[config.mk]
export PLATFORM = asap7
export DESIGN_NAME = lsu
export DESIGN_NICKNAME = d
export VERILOG_FILES = /design/src/rtl/lsu_pkg.sv /design/src/rtl/lsu_extend.sv /design/src/rtl/lsu.sv
export SDC_FILE = /design/constraint.sdc
export NUM_CORES = 1
export LEC_CHECK = 0
export BUFFER_PORTS_ARGS = -buffer_cell BUFx2_ASAP7_75t_R
export CORE_MARGIN = 1.2
export CORE_UTILIZATION = 30
export CORNER = BC
export CTS_CLUSTER_DIAMETER = 25
export DETAILED_ROUTE_END_ITERATION = 10
export PLACE_DENSITY = 0.59
export SLEW_MARGIN = 20
export SYNTH_ARGS = -nofsm -noshare
export SYNTH_HDL_FRONTEND = slang
export SYNTH_SLANG_ARGS = --single-unit
export TNS_END_PERCENT = 30
[constraint.sdc]
# times in ps, capacitances in fF
create_clock -name i_clk -period 750 [get_ports i_clk]
set_clock_uncertainty 5 [all_clocks]
set_input_delay 112.5 -clock i_clk [delete_from_list [all_inputs] [get_ports i_clk]]
set_output_delay 112.5 -clock i_clk [all_outputs]
set_load 5 [all_outputs]
[src/rtl/lsu_pkg.sv]
// Shared types and helpers for the load/store unit.
// Holds the access-size and FSM encodings plus beat-count arithmetic.
package lsu_pkg;

    typedef enum logic [1:0] {
        SZ_B = 2'd0,
        SZ_H = 2'd1,
        SZ_W = 2'd2
    } size_e;

    typedef enum logic [1:0] {
        ST_IDLE   = 2'd0,
        ST_ACCESS = 2'd1,
        ST_RESP   = 2'd2
    } state_e;

    typedef struct packed {
        logic        store;
        logic [1:0]  size;
        logic        uns;
        logic [31:0] wdata;
    } req_t;

    // Number of memory beats needed to move 2^size bytes over a bus_bytes-wide path.
    function automatic int unsigned lsu_nbeats(input logic [1:0] size, input int unsigned bus_bytes);
        int unsigned nbytes;
        nbytes = 32'd1 << size;
        return (nbytes > bus_bytes) ? nbytes / bus_bytes : 32'd1;
    endfunction

endpackage

[src/rtl/lsu_extend.sv]
// Sign/zero extension of assembled load data to 32 bits.
module lsu_extend
    import lsu_pkg::*;
(
    input  logic [1:0]  size,
    input  logic        uns,
    input  logic [31:0] data,
    output logic [31:0] ext
);

    always_comb begin
        ext = data;
        case (size_e'(size))
            SZ_B:    ext = {{24{~uns & data[7]}}, data[7:0]};
            SZ_H:    ext = {{16{~uns & data[15]}}, data[15:0]};
            default: ext = data;
        endcase
    end

endmodule

[src/rtl/lsu.sv]
// Load/store unit: splits a byte/half/word access into bus-width beats,
// assembles load data little-endian and returns one response per request.
module lsu
    import lsu_pkg::*;
#(
    parameter int BUS_BYTES  = 1,
    parameter int ADDR_WIDTH = 32
) (
    input  logic                    i_clk,
    input  logic                    i_rst,
    input  logic                    i_req_valid,
    output logic                    o_req_ready,
    input  logic                    i_req_store,
    input  logic [1:0]              i_req_size,
    input  logic                    i_req_unsigned,
    input  logic [ADDR_WIDTH-1:0]   i_req_addr,
    input  logic [31:0]             i_req_wdata,
    output logic                    o_resp_valid,
    input  logic                    i_resp_ready,
    output logic [31:0]             o_resp_rdata,
    output logic                    o_resp_err,
    output logic                    o_mem_valid,
    input  logic                    i_mem_ready,
    output logic [ADDR_WIDTH-1:0]   o_mem_addr,
    output logic                    o_mem_write,
    output logic [BUS_BYTES-1:0]    o_mem_be,
    output logic [8*BUS_BYTES-1:0]  o_mem_wdata,
    input  logic [8*BUS_BYTES-1:0]  i_mem_data
);

    localparam int LANE_SH = $clog2(BUS_BYTES);

    state_e                  state, state_nxt;
    req_t                    req_q;
    logic [ADDR_WIDTH-1:0]   addr_q;
    logic [1:0]              beat_q;
    logic [31:0]             asm_q, asm_nxt;
    logic [31:0]             rdata_q;
    logic [31:0]             ext_data;
    logic                    err_q;
    logic                    illegal;
    logic                    last_beat;
    logic [1:0]              byte_base;
    logic [2:0]              nbytes;
    logic [BUS_BYTES-1:0]    be;
    logic [8*BUS_BYTES-1:0]  wlanes;

    always_comb begin
        case (i_req_size)
            2'd0:    illegal = 1'b0;
            2'd1:    illegal = i_req_addr[0];
            2'd2:    illegal = |i_req_addr[1:0];
            default: illegal = 1'b1;
        endcase
    end

    // Byte offset of the current beat within the request; never exceeds 3.
    assign byte_base = 2'(beat_q << LANE_SH);
    assign nbytes    = 3'd1 << req_q.size;
    assign last_beat = ((32'(beat_q) + 32'd1) == lsu_nbeats(req_q.size, BUS_BYTES));

    always_comb begin
        be      = '0;
        wlanes  = '0;
        asm_nxt = asm_q;
        for (int j = 0; j < BUS_BYTES; j++) begin
            if (j < int'(nbytes)) begin
                be[j]                                   = 1'b1;
                wlanes[8*j +: 8]                        = req_q.wdata[8*(int'(byte_base) + j) +: 8];
                asm_nxt[8*(int'(byte_base) + j) +: 8]   = i_mem_data[8*j +: 8];
            end
        end
        // Lanes are only driven while a beat is actually offered.
        if (state != ST_ACCESS) begin
            be     = '0;
            wlanes = '0;
        end
        if (!req_q.store) wlanes = '0;
    end

    lsu_extend u_extend (
        .size (req_q.size),
        .uns  (req_q.uns),
        .data (asm_nxt),
        .ext  (ext_data)
    );

    always_ff @(posedge i_clk) begin
        if (i_rst) state <= ST_IDLE;
        else       state <= state_nxt;
    end

    always_comb begin
        state_nxt = state;
        case (state)
            ST_IDLE:   if (i_req_valid) state_nxt = illegal ? ST_RESP : ST_ACCESS;
            ST_ACCESS: if (i_mem_ready && last_beat) state_nxt = ST_RESP;
            ST_RESP:   if (i_resp_ready) state_nxt = ST_IDLE;
            default:   state_nxt = ST_IDLE;
        endcase
    end

    always_ff @(posedge i_clk) begin
        if (i_rst) begin
            req_q   <= '0;
            addr_q  <= '0;
            beat_q  <= '0;
            asm_q   <= '0;
            rdata_q <= '0;
            err_q   <= 1'b0;
        end else begin
            case (state)
                ST_IDLE: begin
                    if (i_req_valid) begin
                        req_q   <= '{store: i_req_store, size: i_req_size,
                                     uns: i_req_unsigned, wdata: i_req_wdata};
                        addr_q  <= i_req_addr;
                        beat_q  <= '0;
                        asm_q   <= '0;
                        rdata_q <= '0;
                        err_q   <= illegal;
                    end
                end
                ST_ACCESS: begin
                    if (i_mem_ready) begin
                        beat_q <= last_beat ? 2'd0 : beat_q + 2'd1;
                        if (!req_q.store) asm_q <= asm_nxt;
                        if (last_beat) rdata_q <= req_q.store ? 32'd0 : ext_data;
                    end
                end
                default: ;
            endcase
        end
    end

    assign o_req_ready  = (state == ST_IDLE);
    assign o_mem_valid  = (state == ST_ACCESS);
    assign o_mem_write  = o_mem_valid & req_q.store;
    assign o_mem_addr   = o_mem_valid ? addr_q + ADDR_WIDTH'(byte_base) : '0;
    assign o_mem_be     = be;
    assign o_mem_wdata  = wlanes;
    assign o_resp_valid = (state == ST_RESP);
    assign o_resp_err   = o_resp_valid & err_q;
    assign o_resp_rdata = o_resp_valid ? rdata_q : 32'd0;

endmodule

Yosys cells after proc, flatten, opt, wreduce, memory -nomap -nowiden
Cells that the tools add are included.
Operators by class
  equality and inequality tests: 13
  shifts and indexed selects: 5
  reductions and logical operators: 11
  add/subtract/negate cells: 4
  multiply operators: 0
  bitwise logic cells: 5
  div/mod/pow operators: 0
  $lt $le $gt $ge: 2
  muxes and demuxes: 29
Operator list (number)
  32-bit 2-to-1 mux: 10
  32-bit case mux with 2 select lines: 3
  5-bit negation with 33-bit output: 1
  8-bit by 33-bit variable shift with 32-bit output, first input constant: 1
  8-bit by 33-bit variable part select with 32-bit output: 1
  32-bit by 2-bit adder with 32-bit output: 1
  32-bit bitwise mux: 1
  3-bit by 32-bit equality test with 1-bit output: 1
  32-bit by 1-bit greater-than comparator with 1-bit output, second input constant: 1
  32-bit by 6-bit variable part select with 8-bit output: 1
  1-bit by 2-bit << shifter with 32-bit output, first input constant: 1
  8-bit 2-to-1 mux: 3
  2-bit 2-to-1 mux: 7
  2-bit by 1-bit != test with 1-bit output, second input constant: 5
  4-bit AND reduction: 2
  2-bit by 1-bit equality test with 1-bit output, second input constant: 3
  2-bit zero test: 3
  2-bit case mux with 3 select lines: 1
  3-bit AND reduction: 2
  1-bit AND: 4
  2-bit equality test, second input constant: 2
  2-bit != test, second input constant: 2
  2-bit case mux with 2 select lines: 1
  2-bit by 1-bit adder with 3-bit output, second input constant: 1
  other kinds (10): 11
Word-level totals
  bits in writable memories: 0
  register bits after elaboration: 137
  memories kept: 0
  bits in latches: 0
  input port bits: 81
  ROM bits: 0
  output and inout bits: 78

Logic depth before layout (Yosys ltp)
Gate-level depths: netlist of the first run.
  word-level depth: 10
  mapped depth: 11

Modules after synthesis
Synthesis of the first run repeated with hierarchy kept, for this count alone.
Second synthesis, totals
  cells, all modules: 864
  area total of the unflattened synthesis: 109.190 um2
By module, submodules not included
  lsu: area an instance 104.524 um2, cells an instance 820, times used 1
  lsu_extend: area an instance 4.666 um2, cells an instance 44, times used 1

Least setup slack after synthesis of the first run
OpenSTA, ideal clock, no wires.
  path kind: register to output
  from: register beat_q[0]
  to: output o_mem_addr[20]
  slack: 299.9 ps
  buffers on the path: 4
  arrival time: 332.6 ps
  stages on the path, launching flop included: 12
  path through: DFFHQNx1 > BUFx2 > BUFx2 > BUFx2 > OR2x2 > FAx1 > INVx1 > OR4x1 > BUFx2 > OR5x1 > XOR2x2 > AND2x2
Between the ends
  longest elaborated chain between the ends: 2
Ends and longest elaborated chain
  from (decl): RTL line lsu.sv:36  | logic [1:0] beat_q;
  from (signal assigned): RTL line lsu.sv:126  | beat_q <= last_beat ? 2'd0 : beat_q + 2'd1;
  32-bit by 2-bit adder with 32-bit output: RTL line lsu.sv:139  | assign o_mem_addr = o_mem_valid ? addr_q + ADDR_WIDTH'(byte_base) : '0;
  32-bit 2-to-1 mux: RTL line lsu.sv:139
  to (decl): RTL line lsu.sv:24  | output logic [ADDR_WIDTH-1:0] o_mem_addr,
Every way passes these cells.

Worst setup path in the final report of the first run
  from: register state[0]
  to: output o_mem_addr[27]
Between the ends
  longest elaborated chain between the ends: 2
Ends and longest elaborated chain
  from (decl): RTL line lsu.sv:33  | state_e state, state_nxt;
  from (signal assigned): RTL line lsu.sv:90  | else state <= state_nxt;
  2-bit by 1-bit equality test with 1-bit output: RTL line lsu.sv:137  | assign o_mem_valid = (state == ST_ACCESS);
  32-bit 2-to-1 mux: RTL line lsu.sv:139
Every way passes these cells.

==> metrics.md, run 1 <==
| Metric | Value |
|---|---|
| Gr ovfl total | `0` |
| # rows | `68` |
| Ant diodes | `0` |
| Fin Setup TNS | `0 ps` |
| Post-Syn Area | `104 µm²` |
| Post-Route WL | `2570 µm` |
| Total CTS buffers | `17` |
| Register area share after synthesis | `38.3%` |
| Vias per cell | `7.33` |
| CP max FO | `32` |
| Share of cells above drive strength 1 | `40.1%` |
| Postcts setup bufs | `0` |
| Detail Route Antenna Nets | `0` |
| Top post-synthesis cells by area | `DFFHQNx1, OA211x2, NAND2x1, BUFx2, AO21x1` |
| VDD IR max | `1.98 mV` |
| Post-route clock period utilization | `69.1%` |
| First-pass GRT wire length | `3870 µm` |
| Post-synth top cells | `DFFHQNx1, NAND2x1, OA211x2` |
| Remaining routing DRC violations | `0` |
| Nets | `1013` |
| RePlAce Congestion | `0.535` |
| Die Ht | `21.1 µm` |
| Wire per inst | `2.38 µm` |
| Synth Register Bits | `137` |
| Mapped Cells | `823` |
| RSZ-0062 raised after global routing | `false` |
| CTS tree | `built` |
| Final hold vios | `0` |
| Initial Util | `30.6%` |
| WHS Path Cells | `1` |
| Cell-by-cell trace of the critical path | `INVx1 > NAND2x1 > INVx1 > AND2x2 > BUFx2` |
| CTS max path bufs | `2` |
| R2R depth | `4` |
| Number of I/O pins | `159` |
| Unique masters post-synth | `32` |
| CP max stage delay | `104 ps` |
| DR vias | `7920` |
| Sink Count | `137` |
| Top cell type's share of synthesized area | `38.3%` |
| Pleak | `75.3 nW` |
| Final worst setup slack | `232 ps` |
| Die Footprint | `443 µm²` |
| Async set-reset flop share out of synthesis | `0%` |
| H-tree lvl count | `4` |
| Post-layout util | `35.4%` |
| Die width | `21.1 µm` |
| Top cell by count, worst path | `INVx1` |
| Fin. max-slew vios | `0` |
| Largest delay share family, worst path | `buffers and inverters` |
| Post-CTS Resized | `0` |
| Setup violators final | `0` |
| Slew Limit Headroom | `31.4%` |
| Final non-filler cell total | `1080` |
| Crit end category | `primary output` |
| CTS clk-pin slew, worst paths | `13 ps` |
| Hold Path Class | `reg2reg` |
| DR WL M3 | `1150 µm` |
| Max-cap violations | `0` |
| Status | `completed` |
| WP depth | `5` |
| Hold slack | `31.7 ps` |
| Critical Path RT | `633 ps` |
| Min cycle time layout | `518 ps` |
| Buf/Inv on CP | `3` |
| Post-synth top area cell | `DFFHQNx1` |
| DP HPWL | `1850 µm` |
| Port bufs | `158` |
| M4 routed WL | `317 µm` |
| Pre-CTS setup slack | `299 ps` |
| CP arrival | `401 ps` |
| DR iter-0 viols | `194` |
| Insertion delay to the later sink of the worst-skew pair | `63 ps` |
| Slowest stage cell on the critical path | `DFFHQNx1` |
| Mapped Avg Cell Area | `0.127 µm²` |
| CTS root buf | `BUFx4` |
| Vias in the first global route | `7172` |
| Most frequent cell after synthesis | `DFFHQNx1` |
| Yosys Warn Count | `1` |
| Core area | `341 µm²` |
| Worst slew pin tran | `219 ps` |
| TritonRoute pass-1 iters | `4` |
| WL M2 | `1020 µm` |
| Pwr/cell area | `6480 nW/µm²` |
| F_max | `1.93 GHz` |
| All-Layer GR Usage | `6.95%` |
| Syn-to-layout area delta | `15.7%` |
| Most used DFF post-synth | `DFFHQNx1` |
| Crit Path Category | `reg2out` |
| Cell Count Post-Placement | `1048` |
| Largest net degree at the start of global routing | `90` |
| Startpoint Class | `flop` |
| Hold-fix buffers, CTS | `0` |
| Syn_nets | `905` |
## final timing paths
path              startpoint        endpoint  slack, ps
setup / recovery    state[0]  o_mem_addr[27]        232
hold / removal      asm_q[1]        asm_q[1]         32
setup reg to reg    state[0]      addr_q[11]        356
hold reg to reg     asm_q[1]        asm_q[1]         32
## layer usage
metal | track usage [%] | share of wire (%)
M3 | 12.7 | 45
M7 | 0 | 0
M4 | 3.85 | 12
M5 | 1.98 | 3.0
M6 | 0 | 0
M2 | 15.6 | 40
## power breakdown
part / switching [mW] / internal [mW] / total (mW)
Sequential: 0.0256 / 0.303 / 0.329
Clock: 0.135 / 0.166 / 0.301
Combinational: 0.0814 / 0.0716 / 0.153
## through the flow
step           total power [mW]  instance area, µm²
4_1_cts                   0.786                 121
3_5_place_dp              0.490                 115
3_3_place_gp              0.490                 115
6_report                  0.783                 121
2_1_floorplan             0.469                 104
5_1_grt                   0.803                 121
## cells by family (layout without fill, tap and decap cells)
family | count (synthesis) | count (layout) | share of synthesized area (%)
adders and majority gates | 1 | 1 | 0.196
AOI/OAI and AO/OA | 255 | 255 | 27.7
DFF | 137 | 137 | 38.3
and+or+nand+nor | 261 | 261 | 22.5
buffers and inverters | 152 | 273 | 8.72
xor gates and xnor gates | 17 | 17 | 2.63
## layout by cell type, fill, tap and decap left out, types with 9 or more instances in the layout
master      n
AO21x1     46
OR4x1      16
DFFHQNx1  137
AO32x1     20
OR3x1      32
OR5x1       9
OR2x2      12
OA21x2     36
XOR2x2     14
OAI22x1    11
NAND2x1   100
BUFx10     16
INVx1      80
AO221x1    16
AND3x1     45
OAI21x1    17
AND2x2     22
NOR2x1     18
BUFx2     158
AOI21x1    10
OA211x2    96
## worst reg2reg max path, stage by stage, from the launching register on
cell      delay [ps]
DFFHQNx1          96
AND2x2            60
NAND2x2          100
BUFx3             70
OA211x2           55
## flip-flops by register name, indices dropped and copies added (netlist names)
name,cells
state,2
beat_q,2
err_q,1
rdata_q,32
req_q,36
addr_q,32
asm_q,32
## layout make-up
type,count,area (µm²)
Multi-Input combinational cell,534,55.4
Inverter,80,3.50
Clock inverter,11,2.04
Tap cell,136,3.97
Sequential cell,137,39.9
Clock buffer,21,4.16
Fill cell,1679,220
Timing Repair Buffer,161,11.8
No activity file was read; power rests on OpenSTA's default activity.
==> inputs of run 2 (changes only) <==
==> constraint.sdc (replaced) <==
# times in ps, capacitances in fF
create_clock -name i_clk -period 515 [get_ports i_clk]
set_clock_uncertainty 5 [all_clocks]
set_input_delay 77.25 -clock i_clk [delete_from_list [all_inputs] [get_ports i_clk]]
set_output_delay 77.25 -clock i_clk [all_outputs]
set_load 5 [all_outputs]
==> run 2 against run 1 <==
- sequential share of layout area shrank 0.23 points
- die area is the same
- count of clock-buffer cells in the layout grew 4
- critical path type unchanged
- sequential power grew 45%
- hold slack lost 6.5 ps
- routed wire length is essentially flat
- sequential cell count is the same
- worst setup slack lost 200 ps
- register-to-register slack lost 160 ps
- core utilization grew 0.25 points
- highest routed layer unchanged
- critical endpoint unchanged
==> metrics.md, run 2 (synthesis results as in run 1) <==
| Metric | Value |
|---|---|
| CP arrival | `398 ps` |
| F_max | `2.08 GHz` |
| Remaining routing DRC violations | `0` |
| H-tree lvl count | `4` |
| Pleak | `77.2 nW` |
| Comb pwr share | `18.2%` |
| Initial Util | `30.6%` |
| Vias per cell | `7.39` |
| Crit Path Category | `reg2out` |
| Number of I/O pins | `159` |
| Min cycle time layout | `480 ps` |
| Post-CTS Resized | `0` |
| Top reg by flops | `req_q` |
| Insertion delay to the later sink of the worst-skew pair | `65 ps` |
| Syn-to-layout area delta | `16.5%` |
| Nets | `1016` |
| Die Footprint | `443 µm²` |
| DR iter-0 viols | `302` |
| CP max FO | `20` |
| CTS tree | `built` |
| Core area | `341 µm²` |
| Status | `completed` |
| Ant diodes | `0` |
| Clock share of power | `43.2%` |
| Postcts setup bufs | `0` |
| DP HPWL | `1840 µm` |
| Total CTS buffers | `17` |
| Startpoint Class | `flop` |
| CTS max path bufs | `2` |
| Slew Limit Headroom | `45.2%` |
| Post-Route WL | `2570 µm` |
| Min-delay src | `i_resp_ready` |
| Die Ht | `21.1 µm` |
| Switching Fraction | `27.6%` |
| Fin Setup TNS | `0 ps` |
| Commonest cells after routing, fill and taps aside | `BUFx2, DFFHQNx1, NAND2x1` |
| P_int | `0.893 mW` |
| Worst slew pin tran | `175 ps` |
| Detail Route Antenna Nets | `0` |
| All-Layer GR Usage | `7.00%` |
| Flop pwr share | `38.6%` |
| Final-layout fill cell count | `1633` |
| Port bufs | `158` |
| R2R depth | `5` |
| Setup violators final | `0` |
| DR vias | `8001` |
| Final hold vios | `0` |
| Reg2Reg Setup Slack | `197 ps` |
| Post-layout util | `35.7%` |
| # rows | `68` |
| Hold-fix buffers, CTS | `0` |
| WHS Path Cells | `3` |
| Share of cells above drive strength 1 | `40.3%` |
| Psw | `0.341 mW` |
| Fin. max-slew vios | `0` |
| Worst R2R Start | `state[1]` |
| Commonest non-fill, non-tap cell in the layout | `BUFx2` |
| Max reg flops | `36` |
| CTS root buf | `BUFx4` |
| Max-cap violations | `0` |
| FF-to-FF End | `addr_q[29]` |
| Post-route clock period utilization | `93.2%` |
| TritonRoute pass-1 iters | `4` |
| Sink Count | `137` |
| Hold Path Class | `in2reg` |
| Die width | `21.1 µm` |
| CTS clk-pin slew, worst paths | `15 ps` |
| Wire per inst | `2.38 µm` |
| Hold Path End | `state[1]` |
| Pwr/cell area | `10100 nW/µm²` |
| RSZ-0062 raised after global routing | `false` |
| Largest net degree at the start of global routing | `90` |
| Critical Path RT | `433 ps` |
| First-pass GRT wire length | `3900 µm` |
| VDD IR max | `3.42 mV` |
| Gr ovfl total | `0` |
| Crit end category | `primary output` |
| Vias in the first global route | `7284` |
| RePlAce Congestion | `0.529` |
run 2: routing by layer:
layer | track usage (%) | vias up | share of wire [%] | wire [µm]
M5 | 2.10 | 0 | 3.2 | 83
M4 | 4.27 | 83 | 12 | 316
M6 | 0 | 0 | 0 | 0
M1 | - | 3133 | - | -
M7 | 0 | - | 0 | 0
M3 | 12.7 | 446 | 44 | 1140
M2 | 15.4 | 4339 | 40 | 1040
run 2: how the worst max path moves through the flow:
stage / startpoint / end
CTS: beat_q[1] / o_mem_addr[27]
floorplan: beat_q[0] / o_mem_addr[20]
global placement: beat_q[1] / o_mem_addr[27]
global route: beat_q[1] / o_mem_addr[27]
detailed placement: beat_q[1] / o_mem_addr[27]
finish: beat_q[1] / o_mem_addr[27]
run 2: critical path, cell delays in order (launching register included):
cell and delay (ps):
DFFHQNx1 74, FAx1 41, INVx1 22, OR4x1 69, OR5x1 58, XOR2x2 31
AND2x2 14, BUFx2 20
run 2: area by class of cell:
class | count | area, µm² | share of cell area (%)
clock inverters | 7 | 0.671 | 0.552
multi-input cells | 534 | 55.4 | 45.5
inverters | 80 | 3.50 | 2.88
clock buffers | 25 | 6.05 | 4.98
repair buffers | 164 | 12.1 | 9.95
flip-flops and latches | 137 | 39.9 | 32.9
well taps | 136 | 3.97 | 3.26
run 2: per-stage QoR:
stage               cell area (µm²)  power [mW]  hold slack [ps]  setup WS (ps)  cells
floorplan                       104       0.683             30.4            100    823
CTS                             122        1.24             25.3           32.5   1083
global placement                115       0.713             31.0            103   1051
finish                          122        1.23             25.2           35.0   1083
global route                    122        1.26             23.0           19.4   1083
detailed placement              115       0.714             31.5            101   1051
run 2: power by group through the flow:
| stage | sequential (mW) | combinational [mW] | clock (mW) |
|---|---|---|---|
| after floorplan | 0.477 | 0.206 | 0 |
| after global placement | 0.489 | 0.224 | 0 |
| after detailed placement | 0.489 | 0.225 | 0 |
| after CTS | 0.477 | 0.226 | 0.537 |
| after global routing | 0.478 | 0.236 | 0.549 |
| final | 0.477 | 0.225 | 0.532 |
==> inputs of run 3 (changes only) <==
--- a/config.mk
+++ b/config.mk
@@ -7,11 +7,11 @@
 export LEC_CHECK = 0
 export BUFFER_PORTS_ARGS = -buffer_cell BUFx2_ASAP7_75t_R
 export CORE_MARGIN = 1.2
-export CORE_UTILIZATION = 30
+export CORE_UTILIZATION = 40
 export CORNER = BC
 export CTS_CLUSTER_DIAMETER = 25
 export DETAILED_ROUTE_END_ITERATION = 10
-export PLACE_DENSITY = 0.59
+export PLACE_DENSITY = 0.71
 export SLEW_MARGIN = 20
 export SYNTH_ARGS = -nofsm -noshare
 export SYNTH_HDL_FRONTEND = slang
==> run 3 against run 2 <==
- critical path depth unchanged
- hold slack better by 2.5 ps
- largest power group is now registers
- count of clock-buffer cells in the layout down 5
- die area down 22%
- combinational power about the same
- total power down 9.6%
- sequential power about the same
==> metrics.md, run 3 (synthesis results as in run 1) <==
| Metric | Value |
|---|---|
| Pwr/cell area | `9250 nW/µm²` |
| Setup violators final | `0` |
| Top reg by flops | `req_q` |
| Final hold vios | `0` |
| Detail Route Antenna Nets | `0` |
| Die width | `18.6 µm` |
| DP HPWL | `1690 µm` |
| Total CTS buffers | `17` |
| Postcts setup bufs | `0` |
| Gr ovfl total | `0` |
| Die Ht | `18.6 µm` |
| Commonest cells after routing, fill and taps aside | `BUFx2, DFFHQNx1, NAND2x1` |
| H-tree lvl count | `4` |
| TritonRoute pass-1 iters | `4` |
| Startpoint Class | `flop` |
| Die Footprint | `344 µm²` |
| All-Layer GR Usage | `8.15%` |
| Critical Path RT | `433 ps` |
| Max-cap violations | `0` |
| Commonest non-fill, non-tap cell in the layout | `BUFx2` |
| Core area | `256 µm²` |
| RSZ-0062 raised after global routing | `false` |
| Fin Setup TNS | `0 ps` |
| Hold slack | `27.7 ps` |
| Max reg flops | `36` |
| Vias per cell | `7.42` |
| Status | `completed` |
| Share of cells above drive strength 1 | `40.4%` |
| Largest net degree at the start of global routing | `90` |
| CTS root buf | `BUFx4` |
| Port bufs | `158` |
| Wire per inst | `2.19 µm` |
| Post-CTS Resized | `0` |
| Post-layout util | `47.0%` |
| Syn-to-layout area delta | `15.5%` |
| Initial Util | `40.7%` |
| F_max | `2.09 GHz` |
| Vias in the first global route | `7110` |
| Nets | `1017` |
| CTS clk-pin slew, worst paths | `14 ps` |
| CP max FO | `20` |
| Hold-fix buffers, CTS | `0` |
| First-pass GRT wire length | `3630 µm` |
| Crit Path Category | `reg2out` |
| Remaining routing DRC violations | `0` |
| Slew Limit Headroom | `47.4%` |
| Ant diodes | `0` |
| CTS tree | `built` |
| Post-route clock period utilization | `92.8%` |
| Number of I/O pins | `159` |
| RePlAce Congestion | `0.546` |
| Worst slew pin tran | `168 ps` |
| DR iter-0 viols | `252` |
| VDD IR max | `2.72 mV` |
| # rows | `59` |
| Fin. max-slew vios | `0` |
| Post-Route WL | `2340 µm` |
| Reg2Reg Setup Slack | `218 ps` |
| Crit end category | `primary output` |
| CTS max path bufs | `2` |
| Sink Count | `137` |
| Hold Path Class | `in2reg` |
| Min cycle time layout | `478 ps` |
| Insertion delay to the later sink of the worst-skew pair | `63 ps` |
| DR vias | `7905` |
| Pleak | `75.5 nW` |
| CP arrival | `396 ps` |
==> run 3: layer usage <==
metal / share of wire (%) / GRT usage, % / up-vias / wire length [µm]
M1: - / - / 3135 / -
M2: 38 / 18.0 / 4201 / 881
M3: 45 / 14.9 / 472 / 1060
M4: 13 / 4.70 / 97 / 298
M5: 4.1 / 2.67 / 0 / 95
M6: 0 / 0 / 0 / 0
M7: 0 / 0 / - / 0
==> run 3: cell type report <==
cell class / count / area, µm²
Clock inverter: 12 / 2.32
Fill cell: 1257 / 136
Sequential cell: 137 / 39.9
Multi-Input combinational cell: 534 / 55.4
Clock buffer: 20 / 3.79
Inverter: 80 / 3.50
Tap cell: 118 / 3.44
Timing Repair Buffer: 165 / 12.2
==> run 3: where the power goes <==
group | switching (mW) | total (mW) | internal (mW)
Combinational | 0.123 | 0.227 | 0.103
Sequential | 0.0322 | 0.474 | 0.442
Clock | 0.191 | 0.414 | 0.223
==> run 3: path summary, 6_finish.rpt <==
path	start	end	depth (start not counted)
max	beat_q[1]	o_mem_addr[27]	7
min	i_req_wdata[23]	req_q[23]	2
max reg2reg	beat_q[0]	rdata_q[28]	6
min reg2reg	asm_q[5]	asm_q[5]	1
==> run 3: stage by stage <==
| step | power, mW | setup WS [ps] | area, µm² | cells |
|---|---|---|---|---|
| 2_1_floorplan | 0.683 | 100 | 104 | 823 |
| 5_1_grt | 1.14 | 22.6 | 121 | 1066 |
| 3_3_place_gp | 0.711 | 105 | 114 | 1034 |
| 4_1_cts | 1.12 | 36.3 | 121 | 1066 |
| 6_report | 1.11 | 36.9 | 121 | 1066 |
| 3_5_place_dp | 0.711 | 104 | 114 | 1034 |
==> run 3: worst max-delay path, cell delays in order (launching register included) <==
cell      delay (ps)
DFFHQNx1          73
FAx1              41
INVx1             21
OR4x1             68
OR5x1             59
XOR2x2            31
AND2x2            14
BUFx2             20
